### src/rtl/squash_arbiter_l6.sv
// Squash arbiter for the L6 execute stage: picks the oldest squash relative to the
// in-flight head and holds it in one pending register. Optional stats via SQUASH_ARB_STATS_EN.
module squash_arbiter_l6 #(
  parameter int p_num_req      = 2,
  parameter int p_seq_num_bits = 5,
  parameter int p_target_bits  = 32
) (
  input  logic                                clk,
  input  logic                                rst,
  input  logic [p_seq_num_bits-1:0]           head_seq_num,
  input  logic [p_num_req-1:0]                req_val,
  input  logic [p_num_req*p_target_bits-1:0]  req_target,
  input  logic [p_num_req*p_seq_num_bits-1:0] req_seq_num,
  output logic                                sq_val,
  input  logic                                sq_rdy,
  output logic [p_target_bits-1:0]            sq_target,
  output logic [p_seq_num_bits-1:0]           sq_seq_num
`ifdef SQUASH_ARB_STATS_EN
  ,
  output logic [31:0]                         stat_issued,
  output logic [31:0]                         stat_dropped
`endif
);

  logic                      win_val;
  logic [p_seq_num_bits-1:0] win_age;
  logic [p_target_bits-1:0]  win_target;
  logic [p_seq_num_bits-1:0] win_seq;
  logic [p_seq_num_bits-1:0] req_age;
  logic [p_seq_num_bits-1:0] pend_age;
  logic                      xfer;
  logic                      load;

  // Modular distance from the head; strict compare keeps the lowest index on ties.
  always_comb begin
    win_val    = 1'b0;
    win_age    = '0;
    win_target = '0;
    win_seq    = '0;
    req_age    = '0;
    for (int i = 0; i < p_num_req; i++) begin
      req_age = req_seq_num[i*p_seq_num_bits +: p_seq_num_bits] - head_seq_num;
      if (req_val[i] && (!win_val || (req_age < win_age))) begin
        win_val    = 1'b1;
        win_age    = req_age;
        win_target = req_target[i*p_target_bits +: p_target_bits];
        win_seq    = req_seq_num[i*p_seq_num_bits +: p_seq_num_bits];
      end
    end
  end

  assign pend_age = sq_seq_num - head_seq_num;
  assign xfer     = sq_val & sq_rdy;
  assign load     = win_val & (!sq_val | xfer | (win_age < pend_age));

  always_ff @(posedge clk or posedge rst) begin
    if (rst) begin
      sq_val     <= 1'b0;
      sq_target  <= '0;
      sq_seq_num <= '0;
    end else if (load) begin
      sq_val     <= 1'b1;
      sq_target  <= win_target;
      sq_seq_num <= win_seq;
    end else if (xfer) begin
      sq_val     <= 1'b0;
    end
  end

`ifdef SQUASH_ARB_STATS_EN
  logic [3:0] req_count;

  always_comb begin
    req_count = '0;
    for (int i = 0; i < p_num_req; i++) begin
      req_count = req_count + {3'd0, req_val[i]};
    end
  end

  // Every valid request that did not become the pending squash counts as dropped.
  always_ff @(posedge clk or posedge rst) begin
    if (rst) begin
      stat_issued  <= '0;
      stat_dropped <= '0;
    end else begin
      stat_issued  <= stat_issued + {31'd0, xfer};
      stat_dropped <= stat_dropped + {28'd0, req_count} - {31'd0, load};
    end
  end
`endif

endmodule

### config.mk
export PLATFORM = ihp-sg13g2
export DESIGN_NAME = squash_arbiter_l6
export DESIGN_NICKNAME = d
export VERILOG_FILES = /design/src/rtl/squash_arbiter_l6.sv
export SDC_FILE = /design/constraint.sdc
export NUM_CORES = 1
export LEC_CHECK = 0
export ABC_CLOCK_PERIOD_IN_PS = 5000
export BUFFER_PORTS_ARGS = -buffer_cell sg13g2_buf_1
export CELL_PAD_IN_SITES_DETAIL_PLACEMENT = 1
export CELL_PAD_IN_SITES_GLOBAL_PLACEMENT = 1
export CORE_AREA = 18 18 145 117
export DETAILED_ROUTE_END_ITERATION = 8
export DIE_AREA = 0 0 163 135
export PLACE_DENSITY_LB_ADDON = 0.1
export SYNTH_ARGS = -nofsm -noshare
export SYNTH_HDL_FRONTEND = slang
export SYNTH_SLANG_ARGS = --single-unit
### constraint.sdc
create_clock -name clk -period 5 [get_ports clk]
set_input_delay 0.25 -clock clk [delete_from_list [all_inputs] [get_ports clk]]
set_output_delay 0.25 -clock clk [all_outputs]
set_load 0.05 [all_outputs]
### Yosys cells after proc, flatten, opt, wreduce, memory -nomap -nowiden

Index checks and enable logic that the tools add are counted.

* bits in registers: 38
* input bits: 84
* output and inout bits: 38
* logic and storage cells: 27

* $add $sub $neg: 3
* magnitude comparators: 2
* mux-type cells: 10
* bitwise logic cells: 4
* reduce and logical (&&, ||, !) cells: 5

Operator list (number)
* 32-bit 2-to-1 mux: 2
* 5-bit 2-to-1 mux: 4
* 5-bit subtractor: 3
* 5-bit less-than comparator: 2
* 1-bit 2-to-1 mux: 4
* 1-bit AND: 2
* 1-bit zero test: 2
* 1-bit OR: 2
* 2-bit nonzero test: 1
* 1-bit logical AND: 1
* 1-bit logical OR: 1

### Logic depth before layout (Yosys ltp)

Gate-level depths: netlist of run 1.

* depth after elaboration: 10
* mapped depth: 15
* gate-level depth less buffers: 12

### Worst setup path after synthesis of run 1

Ideal clock, no wire load.

* path kind: input port to flip-flop
* start: input head_seq_num[2]
* end: register sq_seq_num[1]
* library setup time: 122 ps
* data arrival time: 1901 ps
* required time: 4878 ps
* path slack: 2977 ps
* cell stages on the path: 15
* buffers on the path: 3
* path through: buf_8 nand2b_2 nand2_1 a221oi_1 or3_1 and4_1 a21oi_1 o21ai_1 o21ai_1 a221oi_1 o21ai_1 a21o_1 buf_8 buf_16 mux2_1

* word-level cells in the longest chain between the ends: 9
* elaborated cells between the ends (all ways): 13
* classes of those cells: add/sub: 3; order compare: 2; mux: 4; bitwise: 2; reduce/logical: 2

RTL lines
* start: declaration: RTL line 10 `input logic [p_seq_num_bits-1:0] head_seq_num,`
* 5-bit subtractor: RTL line 42 `req_age = req_seq_num[i*p_seq_num_bits +: p_seq_num_bits] - head_seq_num;`
* 5-bit 2-to-1 mux: RTL line 43 `if (req_val[i] && (!win_val || (req_age < win_age))) begin`
* 5-bit less-than comparator: RTL line 43
* 1-bit logical OR: RTL line 43
* 1-bit logical AND: RTL line 43
* 5-bit 2-to-1 mux: RTL line 43
* 5-bit less-than comparator: RTL line 54 `assign load = win_val & (!sq_val | xfer | (win_age < pend_age));`
* 1-bit OR: RTL line 54
* 1-bit AND: RTL line 54
* end signal: assignment: RTL line 64 `sq_seq_num <= win_seq;`
* end: declaration: RTL line 17 `output logic [p_seq_num_bits-1:0] sq_seq_num`

Parallel ways exist; a longest one is shown, timed or not.
A chain may end at the register's enable or synchronous reset.

### Worst setup path in the final report of run 1

* start: input head_seq_num[1]
* end: register sq_target[27]

* word-level cells in the longest chain between the ends: 9
* elaborated cells between the ends (all ways): 13
* classes of those cells: add/sub: 3; order compare: 2; mux: 4; bitwise: 2; reduce/logical: 2

RTL lines
* 5-bit subtractor: RTL line 42
* 5-bit 2-to-1 mux: RTL line 43
* 5-bit less-than comparator: RTL line 43
* 1-bit logical OR: RTL line 43
* 1-bit logical AND: RTL line 43
* 5-bit 2-to-1 mux: RTL line 43
* 5-bit less-than comparator: RTL line 54
* 1-bit OR: RTL line 54
* 1-bit AND: RTL line 54
* end signal: assignment: RTL line 63 `sq_target <= win_target;`
* end: declaration: RTL line 16 `output logic [p_target_bits-1:0] sq_target,`

Parallel ways exist; a longest one is shown, timed or not.

==> reports/qor.txt, run 1 <==
Status: completed
Worst path slowest cell: a221oi_1
XOR/XNOR share of the synthesized area: 0.0571
Starting Density: 0.404
Hold Path Class: in2reg
Hold Slack: 0.261 ns
Flops & latches, synth: 38
Crit-path max FO: 8
Setup TNS: 0 ns
Synth Cell Area: 4840 um^2
Root Buffer: buf_4
Nets: 531
Cell Count, Final, Fillers Out: 447
Sequential-to-total area share from yosys stat: 0.385
Syn Inst Count: 309
Crit path DAT: 2.83 ns
Max VDD drop: 2720 uV
CP cell instances: buf_1, buf_1, nand2b_1, a221oi_1, nor2_1, xnor2_1, or2_1, a21o_1, a221oi_1, a22oi_1, nand2b_1, o21ai_1, a21o_1, buf_1, buf_1, mux2_1
Post-Route WL: 12.0 mm
Post-DP HPWL: 10.5 mm
Worst Setup End Kind: flip-flop
N_taps: 0
Cell Rows: 25
Commonest non-fill, non-tap cell in the layout: buf_1
Area grow syn2layout: 18.8%
Initial DRT Pass Iterations: 4
CP startpoint kind: input port
Max_cap viols: 0
First-pass GRT wire length: 18.5 mm
Layout cell share with drive strength beyond 1: 0.0291
Clk pwr share: 0.088
Die Span X: 163 um
Number of vias per cell: 5.58
Post-synthesis cell type count: 28
Gr usage total: 0.0745
Final core occ: 0.480
Fraction of the mapped netlist area in compound gates: 0.192
Sequential power share: 0.429
# setup viols final: 0
Kind of critical path: in2reg
CTS Hold Bufs: 0
PostCTS Resize Cnt: 0
Internal: 947 uW
Switch share: 0.381
Most frequent cells in the layout: buf_1 (144), inv_1 (53), a22oi_1 (45)
Minimum clock period: 2.73 ns
Worst path required time: 5.11 ns
Overflow after GRT: 0
Comb power frac: 0.483
RSZ-0062 raised after global routing: no
Antenna-violating nets left: 0
Antenna Cells: 0
Net switching power figure: 582 uW
H-tree levels: 3
Die Area: 22000 um^2
Core ar.: 12000 um^2
Fillers: 890
Largest stage delay, worst path: 0.31 ns
Setup Fix Bufs, Post-CTS: 0
Post-synthesis mux area share: 0.143
Pwr dens: 266 nW/um^2
Die height: 135 um
Crit path top cell by count: buf_1
Final-report hold violation count: 0
CTS sink count: 38
Cts bufs inserted: 9
Vias in the first global route: 2859
Leak: 0.371 uW
Yosys synthesis warning count: 1
DRC Markers: 0
Worst Max-Slew Pin Slew: 0.323 ns
WL per Instance: 26.9 um
Placer Congestion: 0.562
Post-Syn Area per Cell: 15.6 um^2
CTS tree: done
IO Port Bufs: 121
I/O pin total: 122
Clk pin slew, worst setup/hold paths: 0.04 ns
Simple-Gate Fraction of Synth Area: 0.108
Worst Clk Skew: 0.00536 ns
Initial antenna violation count: 0
Max Clock Freq: 367 MHz
Clock Latency Late Sink: 0.22 ns
Placed Cells: 436
Largest family of logic cells by synthesized area: compound AO/OA/AOI/OAI gates
Worst slew margin: 0.871
Via count: 2494
Max clock buf depth: 2
Largest net degree at the start of global routing: 9
Mapped Nets: 393
Final worst path period share: 0.545
Slew Viols, Final: 0
Initial drt markers: 130
Max-fanout violation count: 0
-- per-stage QoR --
| stage | area, um^2 | power (uW) | setup WS, ns |
|---|---|---|---|
| final | 5740 | 1530 | 2.27 |
| after global routing | 5740 | 1620 | 1.99 |
| after floorplan | 4840 | 1300 | 2.98 |
| after detailed placement | 5600 | 1410 | 1.98 |
| after CTS | 5740 | 1550 | 2.23 |
| after global placement | 5600 | 1400 | 2.14 |
-- layer usage --
layer | wire length, um | track usage
Metal5 | 0 | 0
Metal4 | 41 | 0
Metal3 | 5790 | 0.130
Metal2 | 6200 | 0.172
-- cell type report --
class | instances | area, um^2 | share of cell area
Clock buffer | 9 | 131 | 0.0227
Clock inverter | 2 | 10.9 | 0.00190
Inverter | 51 | 278 | 0.0483
Multi-Input combinational cell | 203 | 2420 | 0.421
Sequential cell | 38 | 1860 | 0.324
Timing Repair Buffer | 144 | 1050 | 0.182
-- sequential cells by signal, indices dropped and copies added (netlist names) --
name and count:
sq_val 1, sq_target 32, sq_seq_num 5
-- Yosys cell counts, drive strengths merged --
| cell type | n | area, um^2 |
|---|---|---|
| a21o | 5 | 63.5 |
| a21oi | 12 | 114 |
| a221oi | 5 | 72.6 |
| a22oi | 45 | 488 |
| and2 | 5 | 45.4 |
| and4 | 1 | 14.5 |
| buf | 17 | 279 |
| dfrbpq | 38 | 1860 |
| inv | 51 | 278 |
| mux2 | 38 | 689 |
| nand2 | 8 | 58.1 |
| nand2b | 11 | 105 |
| nand3 | 1 | 9.07 |
| nor2 | 11 | 79.8 |
| nor2b | 14 | 134 |
| nor3 | 2 | 18.1 |
| o21ai | 21 | 191 |
| or2 | 2 | 18.1 |
| or3 | 3 | 38.1 |
| xnor2 | 12 | 174 |
| xor2 | 7 | 102 |
-- power groups by stage --
stage / Clock (uW) / Sequential [uW] / Combinational [uW]
5_1_grt: 152 / 671 / 801
2_1_floorplan: 0 / 879 / 422
3_5_place_dp: 0 / 664 / 749
3_3_place_gp: 0 / 661 / 738
4_1_cts: 140 / 660 / 751
6_report: 135 / 656 / 738
-- cell families after synthesis --
family / after synthesis
compound gates: 88
buf+inv: 68
flops: 38
simple gates: 58
xor+xnor: 19
mux: 38
-- worst max-delay path, delay by kind of cell --
| kind | cells | cell delay (ns) |
|---|---|---|
| compound gates | 6 | 1.03 |
| xor+xnor | 1 | 0.16 |
| buf+inv | 4 | 0.73 |
| mux | 1 | 0.21 |
| simple gates | 4 | 0.46 |
-- final timing paths --
path / from / to / slack [ns] / depth (start not counted)
min: req_val[1] / sq_val / 0.26 / 2
max reg2reg: sq_seq_num[0] / sq_target[27] / 2.49 / 14
max in group asynchronous: rst / sq_target[13] / 3.89 / 5
max: head_seq_num[1] / sq_target[27] / 2.27 / 16
min in group asynchronous: rst / sq_target[3] / 0.32 / 2
min reg2reg: sq_target[2] / sq_target[2] / 0.32 / 1
Note: power is estimated with default switching activity, not from simulation.
==> run 2, diff against run 1 <==
- ABC_AREA: unset -> 1
- ABC_CLOCK_PERIOD_IN_PS: 5000 -> 2700
- CORE_AREA: 18 18 145 117 -> 18 18 155 124
- DIE_AREA: 0 0 163 135 -> 0 0 173 142
- clock period: 5 -> 2.7 ns (I/O delays scaled with it)
==> reports/qor.txt, run 2 <==
Worst slew margin: 0.903 (+0.0317)
Worst Clk Skew: 0.00387 ns (-0.00149 ns)
N_taps: 0 (unchanged)
Die Area: 24600 um^2 (+12%)
First-pass GRT wire length: 21.4 mm (+15%)
RSZ-0062 raised after global routing: no
Synth Cell Area: 5130 um^2 (+6.0%)
Clock Latency Late Sink: 0.23 ns (about the same)
Antenna-violating nets left: 0 (unchanged)
Cell Count, Final, Fillers Out: 563 (+26%)
Yosys synthesis warning count: 1 (unchanged)
Crit path DAT: 2.35 ns (-0.48 ns)
Post-DP HPWL: 11.6 mm (+11%)
Largest registers: sq_target (32), sq_seq_num (5), sq_val (1)
Die Span X: 173 um (+6.1%)
Max Clock Freq: 446 MHz
PostCTS Resize Cnt: 0 (unchanged)
Clk pin slew, worst setup/hold paths: 0.04 ns (about the same)
DRC Markers: 0 (unchanged)
Sequential-to-total area share from yosys stat: 0.363 (-0.0219)
Final-report hold violation count: 0 (unchanged)
Nets: 647 (+22%)
Ys flop type: dfrbpq_1
Slew Viols, Final: 0 (unchanged)
Max_cap viols: 0 (unchanged)
Crit-path max FO: 8 (unchanged)
Max clock buf depth: 2 (unchanged)
Post-synthesis cell type count: 19 (-32%)
Final core occ: 0.440 (-0.0399)
Setup Fix Bufs, Post-CTS: 0 (unchanged)
Area grow syn2layout: 19.3%
Syn Inst Count: 417 (+35%)
Vias in the first global route: 3420 (+20%)
CTS tree: done
Kind of critical path: in2reg
Hold Path Class: in2reg
Synth top area cells: dfrbpq_1 (36%), nand2_1 (16%), nand3_1 (14%)
Worst path required time: 2.81 ns (-2.30 ns)
Die height: 142 um (+5.2%)
Initial antenna violation count: 0 (unchanged)
Overflow after GRT: 0 (unchanged)
Flops & latches, synth: 38 (unchanged)
Fillers: 1112 (+25%)
Most frequent cells in the layout: buf_1 (159), nand2_1 (110), nand3_1 (81)
Max reg flops: 32 (unchanged)
Layout cell share with drive strength beyond 1: 0.0551 (+0.0260)
Antenna Cells: 0 (unchanged)
Via count: 2998 (+20%)
Root Buffer: buf_4
Placer Congestion: 0.527 (-6.2%)
Top reg by flops: sq_target
Post-synth top cells: nand2_1 (110), nand3_1 (81), inv_1 (50), o21ai_1 (43), dfrbpq_1 (38)
Initial DRT Pass Iterations: 4 (unchanged)
IO Port Bufs: 121 (unchanged)
Status: completed
CTS Hold Bufs: 0 (unchanged)
Largest net degree at the start of global routing: 9 (unchanged)
Number of vias per cell: 5.33 (-4.6%)
Cell Rows: 27 (+8.0%)
WL per Instance: 24.1 um (-11%)
Initial drt markers: 181 (+39%)
Minimum clock period: 2.24 ns
CTS sink count: 38 (unchanged)
H-tree levels: 3 (unchanged)
Mapped Nets: 501 (+27%)
Max-fanout violation count: 0 (unchanged)
Worst Setup End Kind: flip-flop
Max VDD drop: 6640 uV (+140%)
Area leader, netlist: dfrbpq_1
Cell with the most instances after synthesis: nand2_1
CP startpoint kind: input port
Synth top area share: 0.363 (-0.0219)
Leak: 0.449 uW (+21%)
Final worst path period share: 0.830
Post-Syn Area per Cell: 12.3 um^2 (-21%)
Cts bufs inserted: 9 (unchanged)
Commonest non-fill, non-tap cell in the layout: buf_1
Pwr dens: 402 nW/um^2 (+51%)
I/O pin total: 122 (unchanged)
Gr usage total: 0.0761 (+0.00167)
Worst Max-Slew Pin Slew: 0.243 ns (-0.0796 ns)
Placed Cells: 552 (+27%)
Setup TNS: 0 ns (unchanged)
Post-Route WL: 13.5 mm (+13%)
Core ar.: 13900 um^2 (+16%)
Starting Density: 0.368 (-0.0354)
# setup viols final: 0 (unchanged)
[run 2: cell count changes in the layout (fill, tap and decap cells not counted), moves of 5 or more]
cell,delta
nand2_1,+102
nand3_1,+80
a22oi_1,-45
mux2_1,-38
o21ai_1,+22
nand2_2,+17
buf_1,+15
nor2b_1,-9
a21o_1,-5
a21oi_1,-5
a221oi_1,-5
and2_1,-5
[run 2: final cells by class]
class | count | area [um^2] | share of cell area
multi-input combinational | 304 | 2680 | 0.438
clock buffer | 9 | 131 | 0.0214
clock inverter | 2 | 10.9 | 0.00178
timing repair buffer | 160 | 1160 | 0.190
inverter | 50 | 272 | 0.0445
sequential | 38 | 1860 | 0.304
[run 2: through the flow]
| stage | hold slack (ns) | worst slack [ns] | total power [uW] | area, um^2 |
|---|---|---|---|---|
| 2_1_floorplan | 0.276 | 0.954 | 2000 | 5130 |
| 3_3_place_gp | 0.275 | 0.303 | 2210 | 5970 |
| 3_5_place_dp | 0.279 | 0.208 | 2240 | 5970 |
| 4_1_cts | 0.136 | 0.443 | 2500 | 6120 |
| 5_1_grt | 0.151 | 0.158 | 2630 | 6120 |
| 6_report | 0.140 | 0.460 | 2460 | 6120 |
[run 2: path summary, 6_finish.rpt]
kind / cells past startpoint / slack, ns / endpoint / startpoint
setup / recovery: 22 / 0.46 / sq_target[13] / head_seq_num[1]
hold / removal: 3 / 0.14 / sq_val / sq_rdy
setup reg to reg: 14 / 0.83 / sq_target[13] / sq_seq_num[1]
hold reg to reg: 2 / 0.29 / sq_target[28] / sq_target[28]
max in group asynchronous: 4 / 1.90 / sq_target[21] / rst
min in group asynchronous: 2 / 0.27 / sq_target[11] / rst
[run 2: cells by family (layout without fill, tap and decap cells)]
logic type,after synthesis,count (layout),share of synthesized area
buffers and inverters,75,221,0.114
XOR/XNOR,18,18,0.0510
AND/OR/NAND/NOR,235,235,0.379
flip-flops,38,38,0.363
AO/OA/AOI/OAI,51,51,0.0924
[run 2: report_power, final]
| group | internal (uW) | total, uW | switching (uW) |
|---|---|---|---|
| combinational | 283 | 1060 | 777 |
| sequential | 1060 | 1140 | 86.0 |
| clock | 124 | 258 | 133 |
| total | 1460 | 2460 | 995 |
[run 2: layer usage]
layer | share of wire | routed length, um | vias up | GRT usage
Metal5 | 0 | 0 | - | 0
Metal4 | 0.012 | 160 | 0 | 0.000381
Metal3 | 0.47 | 6410 | 25 | 0.127
Metal2 | 0.52 | 6980 | 1330 | 0.186
Metal1 | - | - | 1643 | -
[run 2: worst max-delay path, stage by stage]
cell and delay, ns:
buf_1 0.18, nand2_2 0.12, a21oi_2 0.13, nand2_2 0.07, nand3_1 0.06, nand2_1 0.07, nor2b_2 0.10, nand2_1 0.07
nand2_1 0.04, nand3_1 0.09, nand2_2 0.06, nand2_2 0.09, buf_1 0.15, o21ai_1 0.16, nor2_1 0.06, a21oi_1 0.07
nand2_1 0.07, nand2_2 0.08, buf_1 0.18, buf_1 0.20, nand3_1 0.12, nand2_1 0.06
==> run 3, diff against run 2 <==
- ABC_AREA: 1 -> 0
- ABC_CLOCK_PERIOD_IN_PS: 2700 -> 2050
- clock period: 2.7 -> 2.05 ns (I/O delays scaled with it)
==> reports/qor.txt, run 3 (same netlist as run 1, synthesis figures left out) <==
Post-DP HPWL: 11.3 mm (-2.4%)
Cell Rows: 27 (unchanged)
First-pass GRT wire length: 20.5 mm (-4.1%)
Max_cap viols: 0 (unchanged)
Status: completed
Hold endpoint: sq_val
Top reg by flops: sq_target
Fillers: 1047 (-5.8%)
Overflow after GRT: 0 (unchanged)
Initial drt markers: 105 (-42%)
Sequential power share: 0.394 (-0.070)
Crit-path max FO: 7 (-1)
CTS Hold Bufs: 0 (unchanged)
Wire length on Metal3: 6.17 mm (-3.7%)
Via count: 2721 (-9.2%)
Storage element area: 1860 um^2 (about the same)
Final core occ: 0.470 (+0.0308)
Net switching power figure: 1510 uW (+52%)
Worst path required time: 2.16 ns (-0.65 ns)
Hold Path Class: in2reg
Multi-input logic area: 2470 um^2 (-7.7%)
Core ar.: 13900 um^2 (unchanged)
Clock Latency Late Sink: 0.23 ns (about the same)
DRC Markers: 0 (unchanged)
DRT Metal2 WL: 7.22 mm (+3.5%)
Switch share: 0.373 (-0.0312)
Slew Viols, Final: 0 (unchanged)
IO Port Bufs: 121 (unchanged)
H-tree levels: 3 (unchanged)
Worst Setup End Kind: flip-flop
Area grow syn2layout: 35.3%
Max VDD drop: 6500 uV (-2.0%)
Root Buffer: buf_4
Gr usage total: 0.0736 (-0.00250)
Worst Clk Skew: 0.00426 ns (+0.000381 ns)
RSZ-0062 raised after global routing: yes
Pwr dens: 617 nW/um^2 (+53%)
Max clock buf depth: 2 (unchanged)
Internal: 2530 uW (+73%)
R2R Setup Slk: 0.12 ns (-0.71 ns)
Die Span X: 173 um (unchanged)
Cts bufs inserted: 9 (unchanged)
Commonest non-fill, non-tap cell in the layout: buf_1
Reg2reg end: sq_target[31]
Max Clock Freq: 499 MHz
Antenna Cells: 0 (unchanged)
WL per Instance: 25.8 um (+7.3%)
CP startpoint kind: input port
CTS tree: done
Placer Congestion: 0.563 (+6.8%)
Max-fanout violation count: 0 (unchanged)
Worst r2r src: sq_seq_num[0]
Number of vias per cell: 5.22 (-1.9%)
Die Area: 24600 um^2 (unchanged)
Initial DRT Pass Iterations: 4 (unchanged)
Leak: 0.444 uW (-1.1%)
Nets: 605 (-6.5%)
Clk pwr share: 0.084 (-0.021)
CTS sink count: 38 (unchanged)
Crit path DAT: 2.12 ns (-0.23 ns)
Vias in the first global route: 3098 (-9.4%)
Starting Density: 0.348 (-0.0209)
Worst Max-Slew Pin Slew: 0.255 ns (+0.0117 ns)
Comb power frac: 0.522 (+0.091)
Reg2Reg Depth: 15 (+1)
Hold Slack: 0.139 ns (-0.00137 ns)
Kind of critical path: in2reg
# setup viols final: 0 (unchanged)
Clk pin slew, worst setup/hold paths: 0.04 ns (about the same)
Hold Path Origin: sq_rdy
Antenna-violating nets left: 0 (unchanged)
Layout cell share with drive strength beyond 1: 0.104 (+0.0486)
WHS Path Cells: 3 (unchanged)
N_taps: 0 (unchanged)
Final-report hold violation count: 0 (unchanged)
Worst slew margin: 0.898 (-0.00468)
Most frequent cells in the layout: buf_1 (190), inv_1 (52), a22oi_1 (45)
Largest registers: sq_target (32), sq_seq_num (5), sq_val (1)
I/O pin total: 122 (unchanged)
Post-Route WL: 13.4 mm (-0.72%)
Initial antenna violation count: 0 (unchanged)
Max reg flops: 32 (unchanged)
Largest net degree at the start of global routing: 9 (unchanged)
Minimum clock period: 2.00 ns
Die height: 142 um (unchanged)
Final worst path period share: 0.977
Routed wl Metal4: 53 um (-67%)
## run 3: worst max-delay path, cell delays in order
cell      delay (ns)
buf_8           0.06
nor2b_2         0.13
buf_2           0.11
o21ai_1         0.06
a22oi_1         0.14
and2_1          0.12
o21ai_1         0.09
buf_1           0.08
a21o_1          0.14
a221oi_1        0.23
buf_1           0.12
a22oi_1         0.06
nand2b_1        0.09
o21ai_1         0.05
a21o_2          0.23
buf_1           0.13
mux2_1          0.17
## run 3: per-stage QoR
step | instance area (um^2) | TNS (ns) | power, uW | cells | worst slack (ns)
global route | 6540 | -2.03 | 4280 | 521 | -0.0717
finish | 6540 | 0 | 4040 | 521 | 0.0477
global placement | 6050 | -9.86 | 3530 | 493 | -0.379
detailed placement | 6050 | -12.92 | 3570 | 493 | -0.426
floorplan | 4840 | 0 | 3170 | 309 | 0.0591
CTS | 6220 | -0.0793 | 3920 | 506 | -0.0165
## run 3: worst max path at each step
stage,depth (start not counted),from,end,slack (ns)
floorplan,14,sq_seq_num[0],sq_seq_num[1],0.06
global placement,16,head_seq_num[2],sq_target[28],-0.38
finish,17,head_seq_num[0],sq_target[31],0.05
detailed placement,16,head_seq_num[2],sq_target[28],-0.43
global route,17,head_seq_num[0],sq_target[16],-0.07
CTS,17,head_seq_num[0],sq_target[10],-0.02
## run 3: routing by layer
metal	global-route usage	up-vias	share of wire
Metal1	-	1523	-
Metal2	0.175	1186	0.54
Metal3	0.126	12	0.46
Metal4	0	0	0.0039
Metal5	0	-	0
## run 3: area by class of cell
cell class,instances,share of cell area
Timing Repair Buffer,218,0.273
Clock buffer,9,0.0200
Inverter,51,0.0427
Multi-Input combinational cell,203,0.378
Sequential cell,38,0.285
Clock inverter,2,0.00166
## run 3: power groups by stage
stage                     registers (uW)  clock network, uW  logic, uW
after floorplan                     2140                  0       1030
after global placement              1600                  0       1930
after detailed placement            1600                  0       1960
after CTS                           1600                351       1970
after global routing                1630                383       2270
final                               1590                339       2110
## run 3: timing repair
action | 4_1_cts | 5_1_grt
setup buffers | 2 | 15
resized for setup | 5 | 37
pin swaps | 2 | 26
endpoints found under the setup margin | 37 | 37
